This run uses the ASAP7 PDK with modified .lib files. The gates' delay, capacitance and power values were changed, so the results differ from those of the original ASAP7. The other PDK files (.lef, .gds, wire RC) are unchanged.

## config.mk

```make
export PLATFORM = asap7
export DESIGN_NAME = operand_sequencer
export DESIGN_NICKNAME = d
export VERILOG_FILES = /design/src/rtl/operand_sequencer.sv
export SDC_FILE = /design/constraint.sdc
export NUM_CORES = 1
export LEC_CHECK = 0
export BC_NLDM_LIB_FILES = /design/modified/asap7sc7p5t_AO_RVT_FF_nldm_211120.lib /design/modified/asap7sc7p5t_INVBUF_RVT_FF_nldm_220122.lib /design/modified/asap7sc7p5t_OA_RVT_FF_nldm_211120.lib /design/modified/asap7sc7p5t_SIMPLE_RVT_FF_nldm_211120.lib /design/modified/asap7sc7p5t_SEQ_RVT_FF_nldm_220123.lib
export BUFFER_PORTS_ARGS = -buffer_cell BUFx4_ASAP7_75t_R
export CAP_MARGIN = 20
export CORE_MARGIN = 0.5
export CORE_UTILIZATION = 43
export CORNER = BC
export DETAILED_ROUTE_END_ITERATION = 16
export GPL_TIMING_DRIVEN = 0
export PLACE_DENSITY = 0.68
export SETUP_SLACK_MARGIN = 2.0
export SLEW_MARGIN = 20
export SYNTH_ARGS = -nofsm -noshare
export SYNTH_HDL_FRONTEND = slang
export SYNTH_SLANG_ARGS = --single-unit
```

## constraint.sdc

```tcl
# times in ps, capacitances in fF
create_clock -name clk -period 385 [get_ports clk]
set_input_delay 38.5 -clock clk [delete_from_list [all_inputs] [get_ports clk]]
set_output_delay 38.5 -clock clk [all_outputs]
set_load 2 [all_outputs]
```

## src/rtl/operand_sequencer.sv

```systemverilog
// Operand sequencer: collects two operand bytes and an opcode from the byte-entry
// unit, launches the ALU, waits for completion with a timeout and holds the result.
module operand_sequencer #(
    parameter int TIMEOUT_CYCLES = 255
) (
    input  logic        clk,
    input  logic        rst,
    input  logic        btn_start,
    input  logic        btn_abort,
    input  logic [7:0]  in_value,
    input  logic        in_ready,
    output logic        in_enable,
    output logic [7:0]  operand_a,
    output logic [7:0]  operand_b,
    output logic [1:0]  op_sel,
    output logic        alu_start,
    input  logic        alu_done,
    input  logic [15:0] alu_result,
    output logic [15:0] result,
    output logic        result_valid,
    output logic [1:0]  err_code,
    output logic [2:0]  state
);

    localparam int CNT_W = $clog2(TIMEOUT_CYCLES + 1);
    localparam logic [CNT_W-1:0] CNT_MAX  = CNT_W'(TIMEOUT_CYCLES);
    localparam logic [CNT_W-1:0] CNT_LAST = CNT_W'(TIMEOUT_CYCLES - 1);

    typedef enum logic [2:0] {
        S_IDLE   = 3'd0,
        S_GET_A  = 3'd1,
        S_GET_B  = 3'd2,
        S_GET_OP = 3'd3,
        S_EXEC   = 3'd4,
        S_WAIT   = 3'd5,
        S_SHOW   = 3'd6,
        S_ERR    = 3'd7
    } state_t;

    state_t            state_q, state_d;
    logic              start_dly_q, start_dly_d;
    logic              abort_dly_q, abort_dly_d;
    logic              start_edge_q, start_edge_d;
    logic              abort_edge_q, abort_edge_d;
    logic              in_enable_q, in_enable_d;
    logic              alu_start_q, alu_start_d;
    logic [7:0]        operand_a_q, operand_a_d;
    logic [7:0]        operand_b_q, operand_b_d;
    logic [1:0]        op_sel_q, op_sel_d;
    logic [15:0]       result_q, result_d;
    logic              result_valid_q, result_valid_d;
    logic [1:0]        err_code_q, err_code_d;
    logic [CNT_W-1:0]  cnt_q, cnt_d;

    always_comb begin
        start_dly_d    = btn_start;
        abort_dly_d    = btn_abort;
        start_edge_d   = btn_start & ~start_dly_q;
        abort_edge_d   = btn_abort & ~abort_dly_q;
        state_d        = state_q;
        operand_a_d    = operand_a_q;
        operand_b_d    = operand_b_q;
        op_sel_d       = op_sel_q;
        result_d       = result_q;
        result_valid_d = result_valid_q;
        err_code_d     = err_code_q;
        cnt_d          = cnt_q;

        if (abort_edge_q && (state_q != S_IDLE)) begin
            state_d        = S_IDLE;
            result_valid_d = 1'b0;
            err_code_d     = 2'b00;
        end else begin
            case (state_q)
                S_IDLE: begin
                    result_valid_d = 1'b0;
                    err_code_d     = 2'b00;
                    if (start_edge_q) state_d = S_GET_A;
                end
                S_GET_A: begin
                    if (in_ready) begin
                        operand_a_d = in_value;
                        state_d     = S_GET_B;
                    end
                end
                S_GET_B: begin
                    if (in_ready) begin
                        operand_b_d = in_value;
                        state_d     = S_GET_OP;
                    end
                end
                S_GET_OP: begin
                    if (in_ready) begin
                        if (|in_value[7:2]) begin
                            err_code_d = 2'b01;
                            state_d    = S_ERR;
                        end else begin
                            op_sel_d = in_value[1:0];
                            state_d  = S_EXEC;
                        end
                    end
                end
                S_EXEC: begin
                    cnt_d   = '0;
                    state_d = S_WAIT;
                end
                S_WAIT: begin
                    // A done arriving on the final allowed cycle still wins over the timeout.
                    if (alu_done) begin
                        result_d       = alu_result;
                        result_valid_d = 1'b1;
                        state_d        = S_SHOW;
                    end else begin
                        cnt_d = (cnt_q == CNT_MAX) ? cnt_q : cnt_q + CNT_W'(1);
                        if (cnt_q >= CNT_LAST) begin
                            err_code_d = 2'b10;
                            state_d    = S_ERR;
                        end
                    end
                end
                S_SHOW: begin
                    if (start_edge_q) begin
                        result_valid_d = 1'b0;
                        state_d        = S_GET_A;
                    end
                end
                S_ERR: begin
                    if (start_edge_q) begin
                        err_code_d = 2'b00;
                        state_d    = S_IDLE;
                    end
                end
                default: state_d = S_IDLE;
            endcase
        end

        in_enable_d = (state_d == S_GET_A) || (state_d == S_GET_B) || (state_d == S_GET_OP);
        alu_start_d = (state_d == S_EXEC);
    end

    always_ff @(posedge clk) begin
        if (rst) begin
            state_q        <= S_IDLE;
            // Delay registers come out of reset as "pressed" so a button held
            // through reset needs a release before it can register an edge.
            start_dly_q    <= 1'b1;
            abort_dly_q    <= 1'b1;
            start_edge_q   <= 1'b0;
            abort_edge_q   <= 1'b0;
            in_enable_q    <= 1'b0;
            alu_start_q    <= 1'b0;
            operand_a_q    <= 8'h00;
            operand_b_q    <= 8'h00;
            op_sel_q       <= 2'b00;
            result_q       <= 16'h0000;
            result_valid_q <= 1'b0;
            err_code_q     <= 2'b00;
            cnt_q          <= '0;
        end else begin
            state_q        <= state_d;
            start_dly_q    <= start_dly_d;
            abort_dly_q    <= abort_dly_d;
            start_edge_q   <= start_edge_d;
            abort_edge_q   <= abort_edge_d;
            in_enable_q    <= in_enable_d;
            alu_start_q    <= alu_start_d;
            operand_a_q    <= operand_a_d;
            operand_b_q    <= operand_b_d;
            op_sel_q       <= op_sel_d;
            result_q       <= result_d;
            result_valid_q <= result_valid_d;
            err_code_q     <= err_code_d;
            cnt_q          <= cnt_d;
        end
    end

    assign state        = state_q;
    assign in_enable    = in_enable_q;
    assign alu_start    = alu_start_q;
    assign operand_a    = operand_a_q;
    assign operand_b    = operand_b_q;
    assign op_sel       = op_sel_q;
    assign result       = result_q;
    assign result_valid = result_valid_q;
    assign err_code     = err_code_q;

endmodule

```

## asap7_excerpts/config.mk

```make
# Excerpt of asap7/config.mk
# The design's config.mk overrides what is set with ?=.
export DONT_USE_CELLS          = *x1p*_ASAP7* *xp*_ASAP7*
export DONT_USE_CELLS          += SDF* ICG*
export IO_PLACER_H             ?= M4
export IO_PLACER_V             ?= M5
export PLACE_DENSITY ?= 0.60
export MIN_ROUTING_LAYER       ?= M2
export MIN_CLK_ROUTING_LAYER   ?= M4
export MAX_ROUTING_LAYER       ?= M7
```

## asap7_excerpts/tech.lef

```lef
# Excerpt of asap7/lef/asap7_tech_1x_201209.lef
LAYER M1
  TYPE ROUTING ;
  DIRECTION VERTICAL ;
  PITCH 0.036 ;
  WIDTH 0.018 ;
END M1
LAYER M2
  TYPE ROUTING ;
  DIRECTION HORIZONTAL ;
  WIDTH 0.018 ;
  PITCH 0.045 0.036 ;
END M2
LAYER M3
  TYPE ROUTING ;
  DIRECTION VERTICAL ;
  PITCH 0.036 ;
  WIDTH 0.018 ;
END M3
LAYER M4
  TYPE ROUTING ;
  DIRECTION HORIZONTAL ;
  PITCH 0.048 ;
  WIDTH 0.024 ;
END M4
LAYER M5
  TYPE ROUTING ;
  DIRECTION VERTICAL ;
  PITCH 0.048 ;
  WIDTH 0.024 ;
END M5
LAYER M6
  TYPE ROUTING ;
  DIRECTION HORIZONTAL ;
  PITCH 0.064 ;
  WIDTH 0.032 ;
END M6
LAYER M7
  TYPE ROUTING ;
  DIRECTION VERTICAL ;
  PITCH 0.064 ;
  WIDTH 0.032 ;
  TYPE ROUTING ;
  DIRECTION VERTICAL ;
END M7
# Excerpt of asap7/lef/asap7sc7p5t_28_R_1x_220121a.lef
SITE asap7sc7p5t
  CLASS CORE ;
  SIZE 0.054 BY 0.270 ;
END asap7sc7p5t
```

## asap7_excerpts/setRC.tcl

```tcl
# Excerpt of asap7/setRC.tcl
# kohm/um and fF/um, for estimates until the routed wires are extracted.
set_layer_rc -layer M2 -resistance 4.62311E-02 -capacitance 1.84542E-01
set_layer_rc -layer M3 -resistance 3.63251E-02 -capacitance 1.53955E-01
set_layer_rc -layer M4 -resistance 2.03083E-02 -capacitance 1.89434E-01
set_layer_rc -layer M5 -resistance 1.93005E-02 -capacitance 1.71593E-01
set_layer_rc -layer M6 -resistance 1.18619E-02 -capacitance 1.76146E-01
set_layer_rc -layer M7 -resistance 1.25311E-02 -capacitance 1.47030E-01
set_wire_rc -signal -resistance 3.23151E-02 -capacitance 1.73323E-01
set_wire_rc -clock -resistance 5.13971E-02 -capacitance 1.44549E-01
```

## asap7_excerpts/modified/cells.lib

```liberty
/* modified .lib: these are not the original PDK's values */
/* Excerpt of the modified library that the flow read. It holds, for a selection of cell families,
   the type with the most total area after synthesis. Some cells of the worst setup path after
   layout are included. Delay tables are given for some arcs of that path, cut to the rows and
   columns near its slews and loads. Of an arc's conditions, only those that set its delay on the
   path are kept. The other tables are samples, cut to their first index points. All files have the
   units and conditions of the first. Other cells, attributes and tables are omitted. */
/* /design/modified/asap7sc7p5t_AO_RVT_FF_nldm_211120.lib (modified) */
library (asap7sc7p5t_AO_RVT_FF_nldm_211120) {
  delay_model : table_lookup;
  capacitive_load_unit (1,ff);
  leakage_power_unit : "1pW";
  time_unit : "1ps";
  voltage_unit : "1V";
  nom_voltage : 0.77;
  lu_table_template (delay_template_7x7_x1) {
    variable_1 : input_net_transition;
    variable_2 : total_output_net_capacitance;
  }
  cell (AO21x1_ASAP7_75t_R) {
    area : 0.08748;
    leakage_power () {
      value : 40.1874;
    }
    pin (Y) {
      direction : output;
      function : "(A1 * A2) + (B)";
      timing () {
        related_pin : "A1";
        timing_sense : positive_unate;
        timing_type : combinational;
        cell_rise (delay_template_7x7_x1) {
          index_1 ("5, 10, 20");
          index_2 ("0.72, 1.44, 2.88");
          values ( \
            "16.4894, 19.5313, 24.9799", \
            "17.6635, 20.7104, 26.1517", \
            "19.6074, 22.7101, 28.2093" \
          );
        }
      }
    }
    pin (A1) {
      direction : input;
      capacitance : 0.930012;
    }
    pin (A2) {
      direction : input;
      capacitance : 0.951259;
    }
    pin (B) {
      direction : input;
      capacitance : 0.951694;
    }
  }
}
/* /design/modified/asap7sc7p5t_INVBUF_RVT_FF_nldm_220122.lib (modified) */
library (asap7sc7p5t_INVBUF_RVT_FF_nldm_211120) {
  lu_table_template (delay_template_7x7_x1) {
    variable_1 : input_net_transition;
    variable_2 : total_output_net_capacitance;
  }
  cell (BUFx2_ASAP7_75t_R) {
    area : 0.0729;
    leakage_power () {
      value : 68.7131;
    }
    pin (Y) {
      direction : output;
      function : "A";
    }
    pin (A) {
      direction : input;
      capacitance : 0.68668;
    }
  }
  cell (BUFx3_ASAP7_75t_R) {
    area : 0.08748;
    pin (Y) {
      direction : output;
      function : "A";
      timing () {
        related_pin : "A";
        timing_sense : positive_unate;
        timing_type : combinational;
        cell_fall (delay_template_7x7_x1) {
          index_1 ("20, 40");
          index_2 ("11.52, 23.04");
          values ( \
            "35.3714, 47.7238", \
            "42.0726, 54.4835" \
          );
        }
      }
    }
    pin (A) {
      direction : input;
      capacitance : 0.82528;
    }
  }
  cell (INVx1_ASAP7_75t_R) {
    area : 0.04374;
    leakage_power () {
      value : 29.3546;
    }
    pin (Y) {
      direction : output;
      function : "!A";
      timing () {
        related_pin : "A";
        timing_sense : negative_unate;
        timing_type : combinational;
        cell_fall (delay_template_7x7_x1) {
          index_1 ("20, 40");
          index_2 ("1.44, 2.88");
          values ( \
            "12.497, 17.6614", \
            "16.0105, 22.994" \
          );
        }
      }
    }
    pin (A) {
      direction : input;
      capacitance : 1.01874;
    }
  }
}
/* /design/modified/asap7sc7p5t_OA_RVT_FF_nldm_211120.lib (modified) */
library (asap7sc7p5t_OA_RVT_FF_nldm_211120) {
  lu_table_template (delay_template_7x7_x1) {
    variable_1 : input_net_transition;
    variable_2 : total_output_net_capacitance;
  }
  power_lut_template (power_template_7x7_x1) {
    variable_1 : input_transition_time;
    variable_2 : total_output_net_capacitance;
  }
  cell (OA211x2_ASAP7_75t_R) {
    area : 0.11664;
    leakage_power () {
      value : 46.1454;
    }
    pin (Y) {
      direction : output;
      function : "(A1 * B * C) + (A2 * B * C)";
      timing () {
        related_pin : "B";
        timing_sense : positive_unate;
        timing_type : combinational;
        when : "(A1 * !A2 * C)";
        cell_rise (delay_template_7x7_x1) {
          index_1 ("20, 40");
          index_2 ("1.44, 2.88, 5.76");
          values ( \
            "25.2224, 28.3543, 33.5588", \
            "28.8637, 32.0223, 37.2955" \
          );
        }
      }
      internal_power () {
        related_pin : "C";
        when : "(!A1 * A2 * B)";
        rise_power (power_template_7x7_x1) {
          index_1 ("5, 10, 20");
          index_2 ("1.44, 2.88");
          values ( \
            "0.162054, 0.16629", \
            "0.160551, 0.164644", \
            "0.158685, 0.162143" \
          );
        }
      }
    }
    pin (A1) {
      direction : input;
      capacitance : 0.790102;
    }
    pin (A2) {
      direction : input;
      capacitance : 0.832812;
    }
    pin (B) {
      direction : input;
      capacitance : 0.638045;
    }
    pin (C) {
      direction : input;
      capacitance : 0.653001;
    }
  }
}
/* /design/modified/asap7sc7p5t_SIMPLE_RVT_FF_nldm_211120.lib (modified) */
library (asap7sc7p5t_SIMPLE_RVT_FF_nldm_250407) {
  lu_table_template (delay_template_7x7) {
    variable_1 : input_net_transition;
    variable_2 : total_output_net_capacitance;
  }
  power_lut_template (power_template_7x7) {
    variable_1 : input_transition_time;
    variable_2 : total_output_net_capacitance;
  }
  cell (AND2x2_ASAP7_75t_R) {
    area : 0.08748;
    cell_leakage_power : 39.2975;
    leakage_power () {
      value : 39.2975;
    }
    pin (Y) {
      direction : output;
      function : "(A * B)";
    }
    pin (A) {
      direction : input;
      capacitance : 0.576838;
    }
    pin (B) {
      direction : input;
      capacitance : 0.588551;
    }
  }
  cell (AND3x2_ASAP7_75t_R) {
    area : 0.10206;
    pin (Y) {
      direction : output;
      function : "(A * B * C)";
      timing () {
        related_pin : "C";
        timing_sense : positive_unate;
        timing_type : combinational;
        cell_rise (delay_template_7x7) {
          index_1 ("20, 40");
          index_2 ("2.88, 5.76, 11.52");
          values ( \
            "37.3563, 44.3938, 56.601", \
            "40.3563, 47.5172, 59.8372" \
          );
        }
      }
    }
    pin (A) {
      direction : input;
      capacitance : 0.667209;
    }
    pin (B) {
      direction : input;
      capacitance : 0.624582;
    }
    pin (C) {
      direction : input;
      capacitance : 0.658428;
    }
  }
  cell (NAND2x1_ASAP7_75t_R) {
    area : 0.08748;
    cell_leakage_power : 37.9719;
    leakage_power () {
      value : 37.9719;
    }
    pin (Y) {
      direction : output;
      function : "(!A) + (!B)";
      timing () {
        related_pin : "B";
        timing_sense : negative_unate;
        timing_type : combinational;
        cell_rise (delay_template_7x7) {
          index_1 ("10, 20, 40");
          index_2 ("0.72, 1.44");
          values ( \
            "11.3156, 14.3788", \
            "14.567, 18.618", \
            "19.3281, 24.6355" \
          );
        }
      }
      internal_power () {
        related_pin : "B";
        rise_power (power_template_7x7) {
          index_1 ("5, 10");
          index_2 ("0.72, 1.44");
          values ( \
            "0.168345, 0.184055", \
            "0.15354, 0.167171" \
          );
        }
      }
    }
    pin (A) {
      direction : input;
      capacitance : 1.15451;
    }
    pin (B) {
      direction : input;
      capacitance : 1.15619;
    }
  }
  cell (NOR2x1_ASAP7_75t_R) {
    area : 0.08748;
    cell_leakage_power : 24.3126;
    leakage_power () {
      value : 24.3126;
    }
    pin (Y) {
      direction : output;
      function : "(!A * !B)";
      timing () {
        related_pin : "A";
        timing_sense : negative_unate;
        timing_type : combinational;
        cell_rise (delay_template_7x7) {
          index_1 ("5, 10");
          index_2 ("0.72, 1.44");
          values ( \
            "8.30596, 10.6185", \
            "9.79789, 12.1842" \
          );
        }
      }
    }
    pin (A) {
      direction : input;
      capacitance : 1.41627;
    }
    pin (B) {
      direction : input;
      capacitance : 1.43545;
    }
  }
  cell (OR3x2_ASAP7_75t_R) {
    area : 0.10206;
    pin (Y) {
      direction : output;
      function : "(A) + (B) + (C)";
      timing () {
        related_pin : "C";
        timing_sense : positive_unate;
        timing_type : combinational;
        cell_fall (delay_template_7x7) {
          index_1 ("10, 20, 40");
          index_2 ("2.88, 5.76");
          values ( \
            "37.2797, 43.5028", \
            "39.5176, 45.75", \
            "43.5001, 49.8212" \
          );
        }
      }
    }
    pin (A) {
      direction : input;
      capacitance : 0.746211;
    }
    pin (B) {
      direction : input;
      capacitance : 0.698973;
    }
    pin (C) {
      direction : input;
      capacitance : 0.733485;
    }
  }
  cell (OR4x1_ASAP7_75t_R) {
    area : 0.10206;
    cell_leakage_power : 38.9254;
    leakage_power () {
      value : 38.9254;
    }
    pin (Y) {
      direction : output;
      function : "(A) + (B) + (C) + (D)";
    }
    pin (A) {
      direction : input;
      capacitance : 0.7489;
    }
    pin (B) {
      direction : input;
      capacitance : 0.699555;
    }
    pin (C) {
      direction : input;
      capacitance : 0.698061;
    }
    pin (D) {
      direction : input;
      capacitance : 0.718705;
    }
  }
  cell (XNOR2x2_ASAP7_75t_R) {
    area : 0.16038;
    cell_leakage_power : 120.405;
    leakage_power () {
      value : 120.405;
    }
    pin (Y) {
      direction : output;
      function : "(A * B) + (!A * !B)";
      timing () {
        related_pin : "A";
        timing_sense : non_unate;
        timing_type : combinational;
        cell_rise (delay_template_7x7) {
          index_1 ("5, 10");
          index_2 ("1.44, 2.88, 5.76");
          values ( \
            "24.8824, 27.6032, 32.4882", \
            "26.2688, 28.9962, 33.8762" \
          );
        }
      }
    }
    pin (A) {
      direction : input;
      capacitance : 1.36362;
    }
    pin (B) {
      direction : input;
      capacitance : 1.27807;
    }
  }
}
/* /design/modified/asap7sc7p5t_SEQ_RVT_FF_nldm_220123.lib (modified) */
library (asap7sc7p5t_SEQ_RVT_FF_nldm_220123) {
  lu_table_template (delay_template_7x7) {
    variable_1 : input_net_transition;
    variable_2 : total_output_net_capacitance;
  }
  power_lut_template (passive_power_template_7x1) {
    variable_1 : input_transition_time;
  }
  cell (DFFHQNx1_ASAP7_75t_R) {
    area : 0.2916;
    leakage_power () {
      value : 105.489;
    }
    pin (QN) {
      direction : output;
      function : "IQN";
      timing () {
        related_pin : "CLK";
        timing_sense : non_unate;
        timing_type : rising_edge;
        cell_rise (delay_template_7x7) {
          index_1 ("20, 40, 80");
          index_2 ("2.88, 5.76, 11.52");
          values ( \
            "75.6065, 90.3779, 116.228", \
            "81.6167, 96.3863, 122.236", \
            "89.4329, 104.205, 130.038" \
          );
        }
      }
    }
    pin (CLK) {
      direction : input;
      capacitance : 0.54811;
      internal_power () {
        when : "(!D * !QN)";
        fall_power (passive_power_template_7x1) {
          index_1 ("5, 10, 20");
          values ( \
            "0.656944, 0.651641, 0.646922" \
          );
        }
      }
    }
    pin (D) {
      direction : input;
      capacitance : 0.652417;
    }
    ff (IQN,IQNN) {
      clocked_on : "CLK";
      next_state : "!D";
    }
  }
}
```

(results with the modified .lib)
Word level (Yosys, flattened, before mapping) --
Index checks and enable logic that the tools add are counted.
Storage, ports and cells: register bits after elaboration 54, bits of input ports 30, output and inout bits 42, logic and storage cells 82
Operators by class: $add $sub $neg 1, magnitude comparators 1, equality and inequality tests 20, multiplexer cells 22, bitwise operators 6, reductions and logical operators 18
Operator list (number):
- $mux 3 | 8
- $pmux 3 s7 | 1
- $mux 8 | 2
- $ne 2x2->1 const B | 8
- $pmux 8 s2 | 1
- $eq 3x3->1 const B | 5
- $eq 3x2->1 const B | 4
- $mux 2 | 6
- $reduce_and 3->1 | 4
- $add 8x1->8 const B | 1
- $eq 8x8->1 const B | 1
- $ge 8x8->1 const B | 1
- $pmux 2 s4 | 1
- $reduce_and 4->1 | 2
- $eq 3x1->1 const B | 2
- $reduce_and 6->1 | 1
- $reduce_bool 3->1 | 2
- $reduce_or 6->1 | 1
- $not 1->1 | 4
- $reduce_bool 4->1 | 1
- $reduce_or 2->1 | 2
- $logic_not 3->1 | 1
- $pmux 1 s3 | 1
- $and 1x1->1 | 2
- 4 further kinds | 6

Logic depth before layout (Yosys ltp) --
depth in word-level cells 8, depth in mapped cells 8, depth with buffers taken out 6

Worst setup path after synthesis --
No wires, ideal clock.
path kind reg2reg, start register state_q[1], in the netlist state[1], end register cnt_q[7], setup time 24.9 ps, data arrival time 294.0 ps, required time 360.1 ps, setup slack 66.2 ps, stages on the path, launching flop included 7, path buffers 1, clock period less this slack 318.8 ps, path through DFFHQNx1 > BUFx3 > AND3x2 > AND5x1 > AND3x1 > XNOR2x2 > AND2x2
Between the ends: cells in the longest elaborated chain, start to end 4, elaborated cells on any way between the ends 10, those cells by class 4 x eq/ne; 1 x mux; 1 x bitwise; 4 x reduce/logical
RTL lines:
- from (decl) | line 40 | state_t state_q, state_d;
- from (signal assigned) | line 160 | state_q <= state_d;
- parallel branches: the longest is 4 deep, another holds $reduce_and 4->1
- to (signal assigned) | line 173 | cnt_q <= cnt_d;
- to (decl) | line 53 | logic [CNT_W-1:0] cnt_q, cnt_d;
Several ways; the timed one is not identified. A chain may end at the register's enable or synchronous reset.

Worst setup path in the final report --
start register state_q[1], in the netlist state[1], end register result_q[4], in the netlist result[4]
Between the ends: cells in the longest elaborated chain, start to end 4, elaborated cells on any way between the ends 5, those cells by class 1 x eq/ne; 1 x bitwise; 3 x reduce/logical
RTL lines:
- $reduce_bool 3->1 | line 69 | if (abort_edge_q && (state_q != S_IDLE)) begin
- $logic_and 1x1->1 | line 69
- $not 1->1 (no source line)
- $reduce_and 3->1 (no source line) (*)
- to (signal assigned) | line 170 | result_q <= result_d;
- to (decl) | line 50 | logic [15:0] result_q, result_d;
Mark *: on every way between the ends. The rest lies on a longest branch, timed or not.

Use of the excerpt's cells after synthesis --
Instances and area:
- DFFHQNx1 | number 54, total area 15.746 um^2
- OA211x2 | number 35, total area 4.082 um^2
- NAND2x1 | number 40, total area 3.499 um^2
- INVx1 | number 51, total area 2.231 um^2
- AND2x2 | number 10, total area 0.875 um^2
- NOR2x1 | number 10, total area 0.875 um^2
- BUFx2 | number 11, total area 0.802 um^2
- AO21x1 | number 7, total area 0.612 um^2
- OR4x1 | number 5, total area 0.510 um^2
- XNOR2x2 | number 3, total area 0.481 um^2
- BUFx3 | number 3, total area 0.262 um^2
- AND3x2 | number 2, total area 0.204 um^2
- OR3x2 | number 1, total area 0.102 um^2
- other types (21) | number 47, total area 5.526 um^2
- all cells | number 279, total area 35.808 um^2

Worst setup path after layout, arc by arc --
Loads are pin plus wire capacitance. Wire resistance can move a delay away from a plain table lookup.
Start of the path: path kind reg2reg, clock arrival at the launching flip-flop 63.0 ps
Arcs:
- DFFHQNx1 | arc CLK -> QN, edge in and out rise -> rise, input wire delay 0.0 ps, input transition 51.2 ps, fanout 3, output load 4.77 fF, cell delay 93.1 ps
- BUFx3 | arc A -> Y, edge in and out rise -> rise, input wire delay 0.9 ps, input transition 61.8 ps, fanout 10, output load 10.21 fF, cell delay 41.3 ps
- AND3x2 | arc C -> Y, edge in and out rise -> rise, input wire delay 0.7 ps, input transition 34.7 ps, fanout 5, output load 6.36 fF, cell delay 47.7 ps
- INVx1 | arc A -> Y, edge in and out rise -> fall, input wire delay 0.8 ps, input transition 37.5 ps, fanout 2, output load 1.73 fF, cell delay 16.9 ps
- OR3x2 | arc C -> Y, edge in and out fall -> fall, input wire delay 0.1 ps, input transition 21.4 ps, fanout 5, output load 5.55 fF, cell delay 45.2 ps
- BUFx3 | arc A -> Y, edge in and out fall -> fall, input wire delay 0.8 ps, input transition 29.2 ps, fanout 10, output load 12.89 fF, cell delay 38.9 ps
- NAND2x1 | arc B -> Y, edge in and out fall -> rise, input wire delay 2.6 ps, input transition 36.5 ps, fanout 1, output load 0.75 fF, cell delay 18.7 ps
- OA211x2 | arc B -> Y, edge in and out rise -> rise, input wire delay 0.1 ps, input transition 23.4 ps, fanout 1, output load 0.77 fF, cell delay 24.4 ps
End of the path: data arrival time 395.0 ps, required time 433.9 ps, setup slack 38.9 ps

(results with the modified .lib)
==> impl_metrics.ini <==
[status]
status = finished, final reports clean

[timing]
layout_min_cycle_time_ps = 346
max_freq_mhz = 2890
slew_viol_final = 0
rsz0062_at_grt = false
skew_ps = 6.57
slew_headroom_pct = 76.8
hold_viol = 0
period_share_pct = 89.9
worstMarginPinSlew_ps = 74.2
setup_viol = 0
tns_ps = 0

[setup_path]
cp_data_required_time_ps = 434
endpoint_kind = flip-flop
crit_fanout = 10
critPathArrivalTime_ps = 395
critPathLaunchType = flip-flop
critPathKind = reg2reg

[finish]
antennaDiodeCount = 0
final_nets = 410
fillerInstances = 435
syn2layout_area_growth_pct = 33.1
fin_cells = 447
drive_gt1_share_pct = 49.9
post-route-util_pct = 59.0

[flow_run]
cap_violations = 0

[yosys]
avgSynthCellArea_sq_um = 0.128
yosysWarningCount = 1
synth.largest_area_cell = DFFHQNx1
syn_nets = 309
synth.distinct_cells = 34
synthTopCellsByCount = 54 x DFFHQNx1, 51 x INVx1, 40 x NAND2x1, 35 x OA211x2, 11 x BUFx2
syn_area_sq_um = 35.8
yosysMostFrequentCell = DFFHQNx1
synth_cells = 279
synthTopCellsByArea = DFFHQNx1 44%, OA211x2 11%, NAND2x1 9.8%
post-synth-top-area-fraction_pct = 44.0
synthFlopType = DFFHQNx1
synth-seq-area-share_pct = 44.0
ys_ff_latch = 54
ys_async_sr_fraction_pct = 0

[cts]
cts_tree = built
clkTransAtPathRegs_ps = 51
clkLatencyLatePin_ps = 63
cts_root_buf = BUFx2
cts.htree.levels = 2
cts_resized = 0
clock_tree.buffer_depth = 2
cts.sinks = 54
cts_buffers = 5

[floorplan]
core_region_area_sq_um = 80.8
die_h_microns = 10.1
ios = 72
rows = 33
start_util_pct = 44.3
die-area_sq_um = 103
die_w_microns = 10.1

[placed_design]
place_congestion = 0.543
io_buffers = 68
dp.cells = 413
dp_hpwl_microns = 495

[drt]
drt-vias-per-instance = 5.93
routed_wl_microns = 670
final_antenna_net_count = 0
dr.first_iter.drc_count = 41
wl_per_cell_microns = 1.50
vias = 2650
dr.pass1.iters = 3
drc = 0

[global_routing]
grt_overflow = 0
grt_usage_pct = 8.43
grt_pass1_vias = 2624
grt_pass1_wl_microns = 1110
grt_max_degree = 18

[power]
p_leak_nw = 21.1
irDropWorstVdd_v = 0.00232
powerDensity_nw_per_um2 = 8370
p_total_mw = 0.399

[min_path]
hold_class = in2reg
## critical path: stages (launching register included)
cell and delay, ps:
DFFHQNx1 93, BUFx3 41, AND3x2 48, INVx1 17
OR3x2 45, BUFx3 39, NAND2x1 19, OA211x2 24
## through the flow
stage	hold slack, ps	setup slack, ps	area (sq um)
5_1_grt	3.23	29.6	47.7
3_3_place_gp	53.1	50.7	44.7
3_5_place_dp	53.5	50.0	44.7
4_1_cts	1.29	39.4	47.7
6_report	2.56	38.9	47.7
2_1_floorplan	38.3	66.2	35.8
## registers in the layout, summed over array words and instances (netlist names)
name          cells
state             3
cnt_q             8
in_enable         1
start_edge_q      1
alu_start         1
operand_b         8
abort_dly_q       1
start_dly_q       1
result           16
result_valid      1
operand_a         8
err_code          2
abort_edge_q      1
op_sel            2
## cell usage in the layout, fill, tap and decap left out, drive strengths merged
master  Yosys  routed
BUF        16     117
INV        54      55
DFFHQN     54      54
NAND2      40      40
OA211      35      35
NOR2       10      10
AND2       10      10
AND3       10      10
AO21        9       9
OR4         5       5
OR2         5       5
OA21        5       5
OR3         5       5
OAI21       4       4
AOI21       3       3
XNOR2       3       3
AND4        3       3
AOI211      2       2
AO221       2       2
AND5        2       2
XOR2        1       1
AO222       1       1
## logic make-up after synthesis
logic type	Yosys count	synth area share (%)
AND/OR/NAND/NOR	90	23.5
XOR/XNOR	4	1.79
flip-flops	54	44.0
AO/OA/AOI/OAI	61	19.7
buffers and inverters	70	11.1
## routing by layer
layer  share of wire [%]  global-route usage (%)  wire, microns
M6                     0                       0              0
M4                   7.3                    2.64             49
M2                    41                    19.6            277
M3                    47                    16.0            314
M5                   4.0                    3.04             27
M7                     0                       0              0
## path summary, 6_finish.rpt
check / from / endpoint / slack (ps) / cells after the start
worst min register to register: abort_dly_q$_SDFF_PP1_ / abort_edge_q$_SDFF_PP0_ / 57 / 1
worst max register to register: state[1]$_SDFF_PP0_ / result[4]$_SDFFE_PP0P_ / 39 / 7
worst max-delay path: state[1]$_SDFF_PP0_ / result[4]$_SDFFE_PP0P_ / 39 / 7
worst min-delay path: rst / state[0]$_SDFF_PP0_ / 3 / 2
## power by group
part | internal [mW] | leakage, nW | switching (mW)
Combinational | 0.0303 | 14.1 | 0.0393
Clock | 0.0479 | 0.757 | 0.0758
Sequential | 0.200 | 6.19 | 0.00546
Total | 0.278 | 21.1 | 0.121
## timing repair
item,4_1_cts,5_1_grt
hold buffers,26,0
setup buffers,0,0
endpoints found under the hold margin,36,0
## area by class of cell
| cell class | count | area (sq um) | share of cell area [%] |
|---|---|---|---|
| well taps | 66 | 1.92 | 4.04 |
| clock inverters | 1 | 0.0729 | 0.153 |
| clock buffers | 7 | 1.04 | 2.17 |
| inverters | 54 | 2.49 | 5.23 |
| multi-input cells | 155 | 16.1 | 33.8 |
| repair buffers | 94 | 8.84 | 18.5 |
| flip-flops and latches | 54 | 15.7 | 33.0 |
| plain buffers | 16 | 1.47 | 3.09 |
Note: power is estimated with default switching activity, not from simulation.
